**config.mk**
```make
export PLATFORM = asap7
export DESIGN_NAME = prog_loader
export DESIGN_NICKNAME = d
export VERILOG_FILES = /design/src/rtl/prog_loader_pkg.sv /design/src/rtl/prog_loader_byte_packer.sv /design/src/rtl/prog_loader.sv
export SDC_FILE = /design/constraint.sdc
export NUM_CORES = 1
export LEC_CHECK = 0
export BUFFER_PORTS_ARGS = -buffer_cell BUFx3_ASAP7_75t_R
export CORE_UTILIZATION = 25
export CORNER = TC
export DETAILED_ROUTE_END_ITERATION = 12
export HOLD_SLACK_MARGIN = 5.0
export PLACE_DENSITY = 0.54
export SKIP_LAST_GASP = 1
export SLEW_MARGIN = 5
export SYNTH_ARGS = -nofsm -noshare
export SYNTH_HDL_FRONTEND = slang
export SYNTH_SLANG_ARGS = --single-unit
```
**constraint.sdc**
```tcl
# times in ps, capacitances in fF
create_clock -name clk -period 540 [get_ports clk]
set_clock_uncertainty 10 [all_clocks]
set_input_delay 108 -clock clk [delete_from_list [all_inputs] [get_ports clk]]
set_output_delay 108 -clock clk [all_outputs]
set_load 2 [all_outputs]
```
**src/rtl/prog_loader_pkg.sv**
```systemverilog
// Shared types and constants for the byte-stream program loader.
//   state_t        : loader FSM states
//   BYTES_PER_WORD : payload bytes packed into one memory word
//   LEN_BYTES      : header bytes carrying the little-endian word count
//   accepts_bytes  : states in which the loader offers rx_ready
package prog_loader_pkg;

  localparam int unsigned BYTE_W         = 8;
  localparam int unsigned WORD_W         = 32;
  localparam int unsigned BYTES_PER_WORD = 4;
  localparam int unsigned LEN_BYTES      = 2;
  localparam int unsigned LEN_W          = LEN_BYTES * BYTE_W;

  typedef enum logic [2:0] {
    LEN_LO,
    LEN_HI,
    DATA,
    WRITE,
    CSUM,
    DONE,
    ERR
  } state_t;

  function automatic logic accepts_bytes(input state_t s);
    return (s == LEN_LO) || (s == LEN_HI) || (s == DATA) || (s == CSUM);
  endfunction

endpackage

```
**src/rtl/prog_loader_byte_packer.sv**
```systemverilog
// Packs accepted bytes into little-endian 32-bit words.
//   clk, rst   : clock, async active-high reset
//   data/valid : byte and its accept strobe (only asserted on a real transfer)
//   last_c     : combinational, next accepted byte completes a word
//   word       : last completed word, held until the next one completes
//   word_valid : one-cycle pulse in the cycle after a word completes
module prog_loader_byte_packer
  import prog_loader_pkg::*;
(
  input  logic                clk,
  input  logic                rst,
  input  logic [BYTE_W-1:0]   data,
  input  logic                valid,
  output logic                last_c,
  output logic [WORD_W-1:0]   word,
  output logic                word_valid
);

  localparam int unsigned SR_W = WORD_W - BYTE_W;

  logic [1:0]      cnt;
  logic [SR_W-1:0] sr;

  assign last_c = (cnt == 2'(BYTES_PER_WORD - 1));

  // Bytes enter at the top so the first byte ends up in the lowest lane.
  always_ff @(posedge clk or posedge rst) begin
    if (rst) begin
      cnt        <= '0;
      sr         <= '0;
      word       <= '0;
      word_valid <= 1'b0;
    end else begin
      word_valid <= 1'b0;
      if (valid) begin
        cnt <= cnt + 2'(1);
        sr  <= {data, sr[SR_W-1:BYTE_W]};
        if (last_c) begin
          word       <= {data, sr};
          word_valid <= 1'b1;
        end
      end
    end
  end

endmodule

```
**src/rtl/prog_loader.sv**
```systemverilog
// Byte-stream program loader: reads a length header and a payload, writes
// packed words into instruction/data memory, then releases the CPU.
//   clk, rst             : clock, async active-high reset
//   rx_data/rx_valid     : input byte stream
//   rx_ready             : byte accepted this cycle when rx_valid is high
//   mem_we/addr/wdata    : registered memory write port (addr/wdata held)
//   cpu_rstn             : active-low CPU reset, 1 once the image is loaded
//   load_done / load_err : sticky completion / abort flags
//   words_loaded         : number of words written so far
// Optional feature macro: LOADER_CHECKSUM_EN (trailing XOR checksum byte).
module prog_loader
  import prog_loader_pkg::*;
#(
  parameter int unsigned ADDR_W    = 10,
  parameter logic [31:0] BASE_ADDR = 32'h0000_0000
) (
  input  logic                clk,
  input  logic                rst,
  input  logic [BYTE_W-1:0]   rx_data,
  input  logic                rx_valid,
  output logic                rx_ready,
  output logic                mem_we,
  output logic [31:0]         mem_addr,
  output logic [WORD_W-1:0]   mem_wdata,
  output logic                cpu_rstn,
  output logic                load_done,
  output logic                load_err,
  output logic [ADDR_W:0]     words_loaded
);

  localparam int unsigned CNT_W     = ADDR_W + 1;
  localparam int unsigned MAX_WORDS = 1 << ADDR_W;

  state_t            state, state_nxt;
  logic [BYTE_W-1:0] len_lo;
  logic [LEN_W-1:0]  frame_len;
  logic [LEN_W-1:0]  n_hdr;
  logic              xfer;
  logic              pk_last_c;
`ifdef LOADER_CHECKSUM_EN
  logic [BYTE_W-1:0] csum;
`endif

  assign xfer  = rx_valid & rx_ready;
  assign n_hdr = {rx_data, len_lo};

  prog_loader_byte_packer u_packer (
    .clk        (clk),
    .rst        (rst),
    .data       (rx_data),
    .valid      (xfer && (state == DATA)),
    .last_c     (pk_last_c),
    .word       (mem_wdata),
    .word_valid (mem_we)
  );

  // State register.
  always_ff @(posedge clk or posedge rst) begin
    if (rst) state <= LEN_LO;
    else     state <= state_nxt;
  end

  // Next-state logic; words_loaded is already incremented during WRITE.
  always_comb begin
    state_nxt = state;
    case (state)
      LEN_LO: if (xfer) state_nxt = LEN_HI;
      LEN_HI: begin
        if (xfer) begin
          if (n_hdr == '0)                    state_nxt = DONE;
          else if (32'(n_hdr) > MAX_WORDS)    state_nxt = ERR;
          else                                state_nxt = DATA;
        end
      end
      DATA:   if (xfer && pk_last_c) state_nxt = WRITE;
      WRITE: begin
        if (32'(words_loaded) == 32'(frame_len)) begin
`ifdef LOADER_CHECKSUM_EN
          state_nxt = CSUM;
`else
          state_nxt = DONE;
`endif
        end else begin
          state_nxt = DATA;
        end
      end
`ifdef LOADER_CHECKSUM_EN
      CSUM:   if (xfer) state_nxt = (rx_data == csum) ? DONE : ERR;
`endif
      DONE:   state_nxt = DONE;
      ERR:    state_nxt = ERR;
      default: state_nxt = ERR;
    endcase
  end

  // Registered status outputs follow the state being entered.
  always_ff @(posedge clk or posedge rst) begin
    if (rst) begin
      rx_ready  <= 1'b1;
      cpu_rstn  <= 1'b0;
      load_done <= 1'b0;
      load_err  <= 1'b0;
    end else begin
      rx_ready  <= accepts_bytes(state_nxt);
      cpu_rstn  <= (state_nxt == DONE);
      load_done <= (state_nxt == DONE);
      load_err  <= (state_nxt == ERR);
    end
  end

  // Header capture, word counter and address generator.
  always_ff @(posedge clk or posedge rst) begin
    if (rst) begin
      len_lo       <= '0;
      frame_len    <= '0;
      words_loaded <= '0;
      mem_addr     <= '0;
    end else begin
      if ((state == LEN_LO) && xfer) len_lo    <= rx_data;
      if ((state == LEN_HI) && xfer) frame_len <= n_hdr;
      if ((state == DATA) && (state_nxt == WRITE)) begin
        mem_addr     <= BASE_ADDR + (32'(words_loaded) << 2);
        words_loaded <= words_loaded + CNT_W'(1);
      end
    end
  end

`ifdef LOADER_CHECKSUM_EN
  // Running XOR over payload bytes only.
  always_ff @(posedge clk or posedge rst) begin
    if (rst)                       csum <= '0;
    else if ((state == DATA) && xfer) csum <= csum ^ rx_data;
  end
`endif

endmodule

```
==> impl_metrics.toml, run 1 <==
[run_status]
status = "finished clean"

[power_and_ir_drop]
powerDensity_nw_per_um2 = 10190
p_int_uw = 583.2
seqPwrFrac_pct = 45.1
clkPwrFrac_pct = 15.0
total_power_uw = 913.7
netSwitchingFraction_pct = 36.17
combinationalPowerShare_pct = 39.9
peakVddDrop_mv = 1.733
p_switching_uw = 330.5
total_leakage_power_nw = 61.58

[layout]
nFillCells = 1449
finalNonFillerCells = 790
nets = 670
fin_util_pct = 30.62
multi_input_area_um2 = 26.30
regArea_um2 = 42.08
mostFrequentLayoutCells = "DFFASRHQNx1, TIEHIx1, BUFx3, OA21x2, NAND2x1"
drive_gt1_share_pct = 30.57
areaGrowthSynthToFinish_pct = 19.99
n_antenna_cell = 0

[yosys]
synthDistinctLibCells = 30
synth.top_cells.by_area = "DFFASRHQNx1, OA21x2, NAND2x1"
syn_avg_cell_area_um2 = 0.1545
post-synth-top-area-cell = "DFFASRHQNx1"
synth_top_cell_area_share_pct = 56.28
synth_warnings = 1
synth_cells = 484
yosysSeqAreaShare_pct = 56.28
synth.cell_area_um2 = 74.77
synth-seq-cells = 111

[timing]
fmax_mhz = 2641
slew_headroom_pct = 41.45
fin_crit_sh_pct = 70.11
fin_tns_setup_ps = 0
worstMarginPinSlew_ps = 187.4
slew_violations = 0
finalSetupViolations = 0
min_period_ps = 378.6
setup_ws_ps = 161.4
rsz0062_at_grt = "false"
hold_viol = 0

[detailed_routing]
viasPerCell = 5.938
wl_m2_um = 602
antenna_left = 0
dr.pass1.iters = 4
m4_wirelength_um = 102
wl_per_cell_um = 1.810
drc_errors = 0
drtIter0Drc = 115
routed_wl_um = 1430
vias = 4691
m3_wirelength_um = 671

[critical_path]
cp_common_cell = "OR3x1"
reg2reg_from = "state[2]$_DFF_PP0_"
critical_path_class = "reg2reg"
start_kind = "register"
cp_cell_sequence = "INVx1 > OR5x1 > OR3x1 > BUFx3 > OR3x1 > XNOR2x2"
cp_slowest_cell = "DFFASRHQNx1"
critical_path.max_stage_delay_ps = 79
crit_arrival_ps = 424
end_kind = "register"
cp_top_family = "simple AND/OR/NAND/NOR gates"
cp_num_buf_inv = 2
r2r_cells = 6
path_max_fanout = 40
crit_required_ps = 585
reg2reg_slack_ps = 161
r2r_end = "words_loaded[2]$_DFFE_PP0P_"

[cts]
cts_resized = 0
cts.clk_slew.worst_paths_ps = 38
postCtsSetupRepairBufs = 0
cts_sinks = 111
clkLatencyLatePin_ps = 71
cts_buffer_depth = 2
cts_buffers = 9
cts_root_buffer = "BUFx4"
cts_hold_buf = 0
cts_tree = "done"
htree_levels = 3

[global_route]
track_usage_pct = 4.850
grt_pass1_wl_um = 2260
grt_overflow = 0
grt_max_degree = 56
grt_pass1_vias = 4293

[placement]
portBuffers = 69
dp.cells = 774
place.gp.congestion = 0.5153
post-place-ws_ps = 130.1
dp_hpwl_um = 1037

[worst_hold_path]
hp-start = "u_packer.sr[1]$_DFFE_PP0P_"
whs_path_depth = 1
hold_class = "reg2reg"
worstHoldEndpoint = "u_packer.sr[1]$_DFFE_PP0P_"

[die]
rows = 63
die_y_um = 19.29
io_pins = 91
die-area_um2 = 372.2
dieWidth_um = 19.29
design.core.area_um2 = 293.0
initial_utilization_pct = 25.52

[job]
cap_violations = 0
==> synthesized netlist by cell type <==
cell,count
INVx1,69
TIEHIx1,1
AOI21x1,22
BUFx2,41
TIELOx1,1
MAJx2,1
OR4x1,4
XOR2x2,1
OA211x2,1
OR2x2,1
AND5x1,2
AND4x1,5
BUFx3,2
AND2x2,14
AOI211x1,1
OAI21x1,2
AOI22x1,1
OA21x2,74
NOR2x1,5
NAND2x1,71
NAND3x1,1
XNOR2x1,1
DFFASRHQNx1,111
BUFx4f,1
OA222x2,2
OR3x1,5
OR5x1,4
AO21x1,2
XNOR2x2,14
AND3x1,24
==> state kept, by name, indices dropped and copies added (netlist names), 2 cells and up <==
signal         cells
u_packer.word     32
u_packer.sr       24
frame_len         16
mem_addr          11
words_loaded      11
len_lo             8
state              3
u_packer.cnt       2
==> per-layer routing <==
| layer | vias to the layer above | share of wire [%] | global-route usage, % |
|---|---|---|---|
| M1 | 1738 | - | - |
| M2 | 2707 | 42 | 11.28 |
| M3 | 191 | 47 | 9.247 |
| M4 | 55 | 7.1 | 1.905 |
| M5 | 0 | 3.8 | 1.446 |
| M6 | 0 | 0 | 0 |
| M7 | - | 0 | 0 |
==> metrics by stage <==
stage          cell area, um^2  hold slack (ps)
6_report                 89.71            47.60
5_1_grt                  89.71            42.20
4_1_cts                  89.71            45.02
3_5_place_dp             87.70            50.60
3_3_place_gp             87.70            50.08
2_1_floorplan            80.47            48.37
==> worst max-delay path by stage <==
stage / start / end / slack, ps / depth (start not counted)
finish: state[2]$_DFF_PP0_ / words_loaded[2]$_DFFE_PP0P_ / 161 / 6
global route: state[2]$_DFF_PP0_ / words_loaded[2]$_DFFE_PP0P_ / 146 / 6
CTS: state[2]$_DFF_PP0_ / words_loaded[2]$_DFFE_PP0P_ / 159 / 6
detailed placement: rx_valid / words_loaded[2]$_DFFE_PP0P_ / 130 / 7
global placement: rx_valid / words_loaded[2]$_DFFE_PP0P_ / 131 / 7
floorplan: rx_valid / words_loaded[10]$_DFFE_PP0P_ / 156 / 8
==> kinds of logic (layout without fill, tap and decap cells) <==
group | count (synthesis) | in the layout | share of synthesized area (%)
compound gates | 105 | 105 | 15.13
xor+xnor | 16 | 16 | 3.452
fa+ha+maj | 1 | 1 | 0.1755
buf+inv | 113 | 163 | 8.424
flops | 111 | 111 | 56.28
other cells | 2 | 132 | 0.1170
simple gates | 136 | 136 | 16.42
==> power groups by stage <==
stage          logic, mW  clock network (mW)  registers (mW)
2_1_floorplan      0.269                   0           0.412
3_3_place_gp       0.366                   0           0.422
3_5_place_dp       0.369                   0           0.421
4_1_cts            0.370               0.141           0.413
5_1_grt            0.386               0.148           0.419
6_report           0.364               0.137           0.412
==> cell type report <==
class | instances | share of cell area (%)
Multi-Input combinational cell | 258 | 29.32
Inverter | 69 | 3.397
Tie cell | 132 | 6.436
Clock buffer | 10 | 1.219
Clock inverter | 6 | 1.024
Tap cell | 126 | 4.096
Timing Repair Buffer | 78 | 7.606
Sequential cell | 111 | 46.90
No activity file was read; power rests on OpenSTA's default activity.
==> run 2: changes to the inputs <==
==> constraint.sdc (replaced) <==
# times in ps, capacitances in fF
create_clock -name clk -period 330 [get_ports clk]
set_clock_uncertainty 10 [all_clocks]
set_input_delay 66 -clock clk [delete_from_list [all_inputs] [get_ports clk]]
set_output_delay 66 -clock clk [all_outputs]
set_load 2 [all_outputs]
==> impl_metrics.toml, run 2 (synthesis results as in run 1) <==
[run_status]
status = "finished clean"

[global_route]
grt_pass1_wl_um = 2278
track_usage_pct = 4.881
grt_max_degree = 41
grt_overflow = 0
grt_pass1_vias = 4307

[detailed_routing]
vias = 4700
drc_errors = 0
wl_m2_um = 601
antenna_left = 0
m3_wirelength_um = 689
wl_per_cell_um = 1.775
drtIter0Drc = 98
viasPerCell = 5.774
m4_wirelength_um = 103
routed_wl_um = 1445
dr.pass1.iters = 3

[die]
io_pins = 91
initial_utilization_pct = 25.52
dieWidth_um = 19.29
die_y_um = 19.29
die-area_um2 = 372.2
design.core.area_um2 = 293.0
rows = 63

[cts]
cts_sinks = 111
cts_buffers = 9
htree_levels = 3
clkLatencyLatePin_ps = 71
postCtsSetupRepairBufs = 0
cts.clk_slew.worst_paths_ps = 38
cts_buffer_depth = 2
cts_root_buffer = "BUFx4"
cts_tree = "done"
cts_resized = 0

[layout]
top_register = "u_packer.word"
areaGrowthSynthToFinish_pct = 22.89
drive_gt1_share_pct = 33.14
mostFrequentLayoutCells = "DFFASRHQNx1, TIEHIx1, BUFx3, OA21x2, NAND2x1"
nets = 694
reg_top3 = "u_packer.word: 32 flops, u_packer.sr: 24 flops, frame_len: 16 flops"
n_antenna_cell = 0
largest_register_ffs = 32
final_area_um2 = 91.88

[power_and_ir_drop]
seqPwrFrac_pct = 44.3
p_switching_uw = 540.5
peakVddDrop_mv = 2.715
netSwitchingFraction_pct = 35.58
combinationalPowerShare_pct = 41.1
clkPwrFrac_pct = 14.6
total_leakage_power_nw = 64.81
p_int_uw = 978.5
powerDensity_nw_per_um2 = 16530

[timing]
slew_violations = 0
fmax_mhz = 3145
rsz0062_at_grt = "false"
whs_ps = 13.42
min_period_ps = 317.9
finalSetupViolations = 0
fin_crit_sh_pct = 96.34
slew_headroom_pct = 55.32
setup_ws_ps = 12.07
worstMarginPinSlew_ps = 143.0
hold_viol = 0

[placement]
dp_hpwl_um = 1078
portBuffers = 69
place.gp.congestion = 0.5337
post-place-ws_ps = 2.759
post_dp_cell_area_um2 = 89.26

[critical_path]
crit_required_ps = 373
start_kind = "register"
path_max_fanout = 26
reg2reg_from = "state[0]$_DFF_PP0_"
cp-startpoint = "state[0]$_DFF_PP0_"
reg2reg_slack_ps = 12
crit_arrival_ps = 361
critical_path_class = "reg2reg"
end_kind = "register"

[job]
cap_violations = 0

[worst_hold_path]
hold_class = "in2async"
## run 2: layer usage
layer  vias to the layer above  track usage, %  share of wire (%)
M3                         203           9.427                 48
M1                        1785               -                  -
M5                           0           1.335                3.5
M7                           -               0                  0
M6                           0               0                  0
M4                          57           1.777                7.1
M2                        2655           11.44                 42
## run 2: power by group through the flow
stage | sequential (mW) | clock, mW | combinational [mW]
5_1_grt | 0.682 | 0.240 | 0.660
6_report | 0.672 | 0.222 | 0.625
4_1_cts | 0.675 | 0.227 | 0.633
2_1_floorplan | 0.674 | 0 | 0.441
3_5_place_dp | 0.688 | 0 | 0.632
3_3_place_gp | 0.688 | 0 | 0.630
## run 2: cell type report
cell class	instances	area [um^2]
clock buffers	11	1.196
inverters	69	3.062
flip-flops and latches	111	42.08
tie cells	132	5.774
clock inverters	5	0.7727
well taps	126	3.674
repair buffers	102	9.025
multi-input cells	258	26.30
fillers	1435	201.1
## run 2: critical path, cell delays in order, from the launching register on
cell and delay, ps:
DFFASRHQNx1 69, INVx1 14, OR5x1 49, OR3x1 44
BUFx6f 36, OR4x1 43, XNOR2x2 30
## run 2: final timing paths
kind | end | cells past startpoint
min reg2reg | u_packer.sr[6]$_DFFE_PP0P_ | 1
max reg2reg | words_loaded[7]$_DFFE_PP0P_ | 6
min in group clk | u_packer.word[30]$_DFFE_PP0P_ | 3
max | words_loaded[7]$_DFFE_PP0P_ | 6
min | u_packer.word[4]$_DFFE_PP0P_ | 3
max in group asynchronous | len_lo[0]$_DFFE_PP0P_ | 4
## run 2: timing repair
item                                   4_1_cts  5_1_grt
hold buffers                                 2        7
endpoints found under the hold margin       21       17
setup endpoints to repair                    0        0
## run 2: metrics by stage
stage               utilization, %  total power [mW]  std cells  setup TNS [ps]
finish                       31.36             1.519        814               0
global route                 31.36             1.581        814               0
CTS                          31.18             1.535        807               0
detailed placement           30.46             1.320        789               0
global placement             30.46             1.318        789               0
floorplan                        -             1.114        614          -39.07
==> run 3: changes to the inputs <==
--- a/config.mk
+++ b/config.mk
@@ -8,9 +8,10 @@
 export BUFFER_PORTS_ARGS = -buffer_cell BUFx3_ASAP7_75t_R
 export CORE_UTILIZATION = 25
 export CORNER = TC
+export CTS_BUF_LIST = BUFx16f_ASAP7_75t_R
 export DETAILED_ROUTE_END_ITERATION = 12
 export HOLD_SLACK_MARGIN = 5.0
-export PLACE_DENSITY = 0.54
+export PLACE_DENSITY = 0.53
 export SKIP_LAST_GASP = 1
 export SLEW_MARGIN = 5
 export SYNTH_ARGS = -nofsm -noshare
==> impl_metrics.toml, run 3 (synthesis results as in run 1) <==
[layout]
areaGrowthSynthToFinish_pct = 24.98
drive_gt1_share_pct = 32.25
nets = 685
mostFrequentLayoutCells = "DFFASRHQNx1, TIEHIx1, BUFx3, OA21x2, NAND2x1"
top_register = "u_packer.word"
reg_top3 = "u_packer.word: 32 flops, u_packer.sr: 24 flops, frame_len: 16 flops"
largest_register_ffs = 32
n_antenna_cell = 0

[worst_hold_path]
hold_class = "in2async"

[cts]
cts_root_buffer = "BUFx16f"
cts_sinks = 111
cts_buffers = 9
cts_hold_buf = 0
cts_tree = "done"
cts.clk_slew.worst_paths_ps = 16
htree_levels = 3
clkLatencyLatePin_ps = 51
cts_buffer_depth = 2

[timing]
rsz0062_at_grt = "false"
slew_headroom_pct = 53.95
min_period_ps = 318.2
fin_crit_sh_pct = 96.42
whs_ps = 25.70
fin_tns_setup_ps = 0
finalSetupViolations = 0
slew_violations = 0
fmax_mhz = 3143
hold_viol = 0
worstMarginPinSlew_ps = 147.4

[power_and_ir_drop]
total_power_mw = 1.685
netSwitchingFraction_pct = 34.21
powerDensity_nw_per_um2 = 18040
combinationalPowerShare_pct = 36.8
p_switching_uw = 576.6
peakVddDrop_mv = 4.551
clkPwrFrac_pct = 23.0
total_leakage_power_nw = 67.74
seqPwrFrac_pct = 40.2
p_int_mw = 1.109

[critical_path]
r2r_end = "words_loaded[7]$_DFFE_PP0P_"
cp-startpoint = "state[0]$_DFF_PP0_"
r2r_cells = 6
start_kind = "register"
crit_path_end = "words_loaded[7]$_DFFE_PP0P_"
critical_path_class = "reg2reg"
critical_path.max_stage_delay_ps = 63
reg2reg_slack_ps = 12
crit_required_ps = 350
reg2reg_from = "state[0]$_DFF_PP0_"
path_max_fanout = 21
cp_slowest_cell = "DFFASRHQNx1"
crit_arrival_ps = 339
cp_cell_sequence = "INVx1 > OR5x1 > OR3x1 > BUFx4f > OR4x1 > XNOR2x2"
end_kind = "register"

[die]
design.core.area_um2 = 293.0
rows = 63
die-area_um2 = 372.2
die_y_um = 19.29
io_pins = 91
dieWidth_um = 19.29
initial_utilization_pct = 25.52

[placement]
dp_hpwl_um = 1087
place.gp.congestion = 0.5544
portBuffers = 69

[detailed_routing]
viasPerCell = 5.837
dr.pass1.iters = 3
drtIter0Drc = 73
routed_wl_um = 1466
drc_errors = 0
vias = 4699
antenna_left = 0
wl_m2_um = 617
wl_per_cell_um = 1.821
m4_wirelength_um = 95
m3_wirelength_um = 697

[run_status]
status = "finished clean"

[global_route]
grt_pass1_vias = 4303
grt_pass1_wl_um = 2293
track_usage_pct = 4.955
grt_overflow = 0
grt_max_degree = 36

[job]
cap_violations = 0
## run 3: cell count changes in the layout (fill, tap and decap cells not counted), sizes merged
cell     previous run  this run
BUF               113       102
CKINVDC             1         2
INV                73        74
## run 3: per-layer routing
layer / track usage (%) / part of all wire, % / vias to the layer above
M7: 0 / 0 / -
M6: 0 / 0 / 0
M4: 1.713 / 6.5 / 58
M2: 11.59 / 42 / 2685
M1: - / - / 1768
M5: 1.602 / 3.8 / 0
M3: 9.477 / 48 / 188
## run 3: worst max-delay path, delay by kind of cell, from the launching register on
kind | cells | cell delay [ps]
AND/OR/NAND/NOR | 3 | 139
flip-flops | 1 | 63
buffers and inverters | 2 | 54
XOR/XNOR | 1 | 30
## run 3: per-stage QoR
step / cell area [um^2] / cells / setup slack (ps) / util, %
after floorplan: 80.48 / 614 / -23.92 / -
after global placement: 89.20 / 789 / -4.201 / 30.44
after detailed placement: 89.20 / 789 / -5.898 / 30.44
after CTS: 93.41 / 805 / 3.364 / 31.88
after global routing: 93.44 / 805 / 3.560 / 31.89
final: 93.44 / 805 / 11.81 / 31.89
## run 3: how the worst min path moves through the flow
stage	cells past startpoint	endpoint	slack (ps)
global route	2	mem_addr[11]$_DFFE_PP0P_	27
CTS	2	mem_addr[3]$_DFFE_PP0P_	28
floorplan	1	u_packer.sr[0]$_DFFE_PP0P_	48
global placement	1	u_packer.sr[0]$_DFFE_PP0P_	50
finish	2	mem_addr[11]$_DFFE_PP0P_	26
detailed placement	1	u_packer.sr[2]$_DFFE_PP0P_	51
## run 3: repair_timing
item	4_1_cts	5_1_grt
setup buffers	0	0
setup endpoints to repair	0	1
gates resized for setup	0	1
hold endpoints to repair	0	0
## run 3: cell type report
cell class	instances	area [um^2]
tie	132	5.774
clock inverter	7	1.327
sequential	111	42.08
fill	1388	199.6
inverter	69	3.062
timing repair buffer	93	8.340
multi-input combinational	258	26.30
tap	126	3.674
clock buffer	9	2.887
## run 3: power by group through the flow
stage               sequential (mW)  combinational, mW  clock (mW)
floorplan                     0.674              0.441           0
CTS                           0.680              0.629       0.394
global route                  0.688              0.654       0.407
global placement              0.689              0.624           0
detailed placement            0.688              0.628           0
finish                        0.678              0.620       0.388
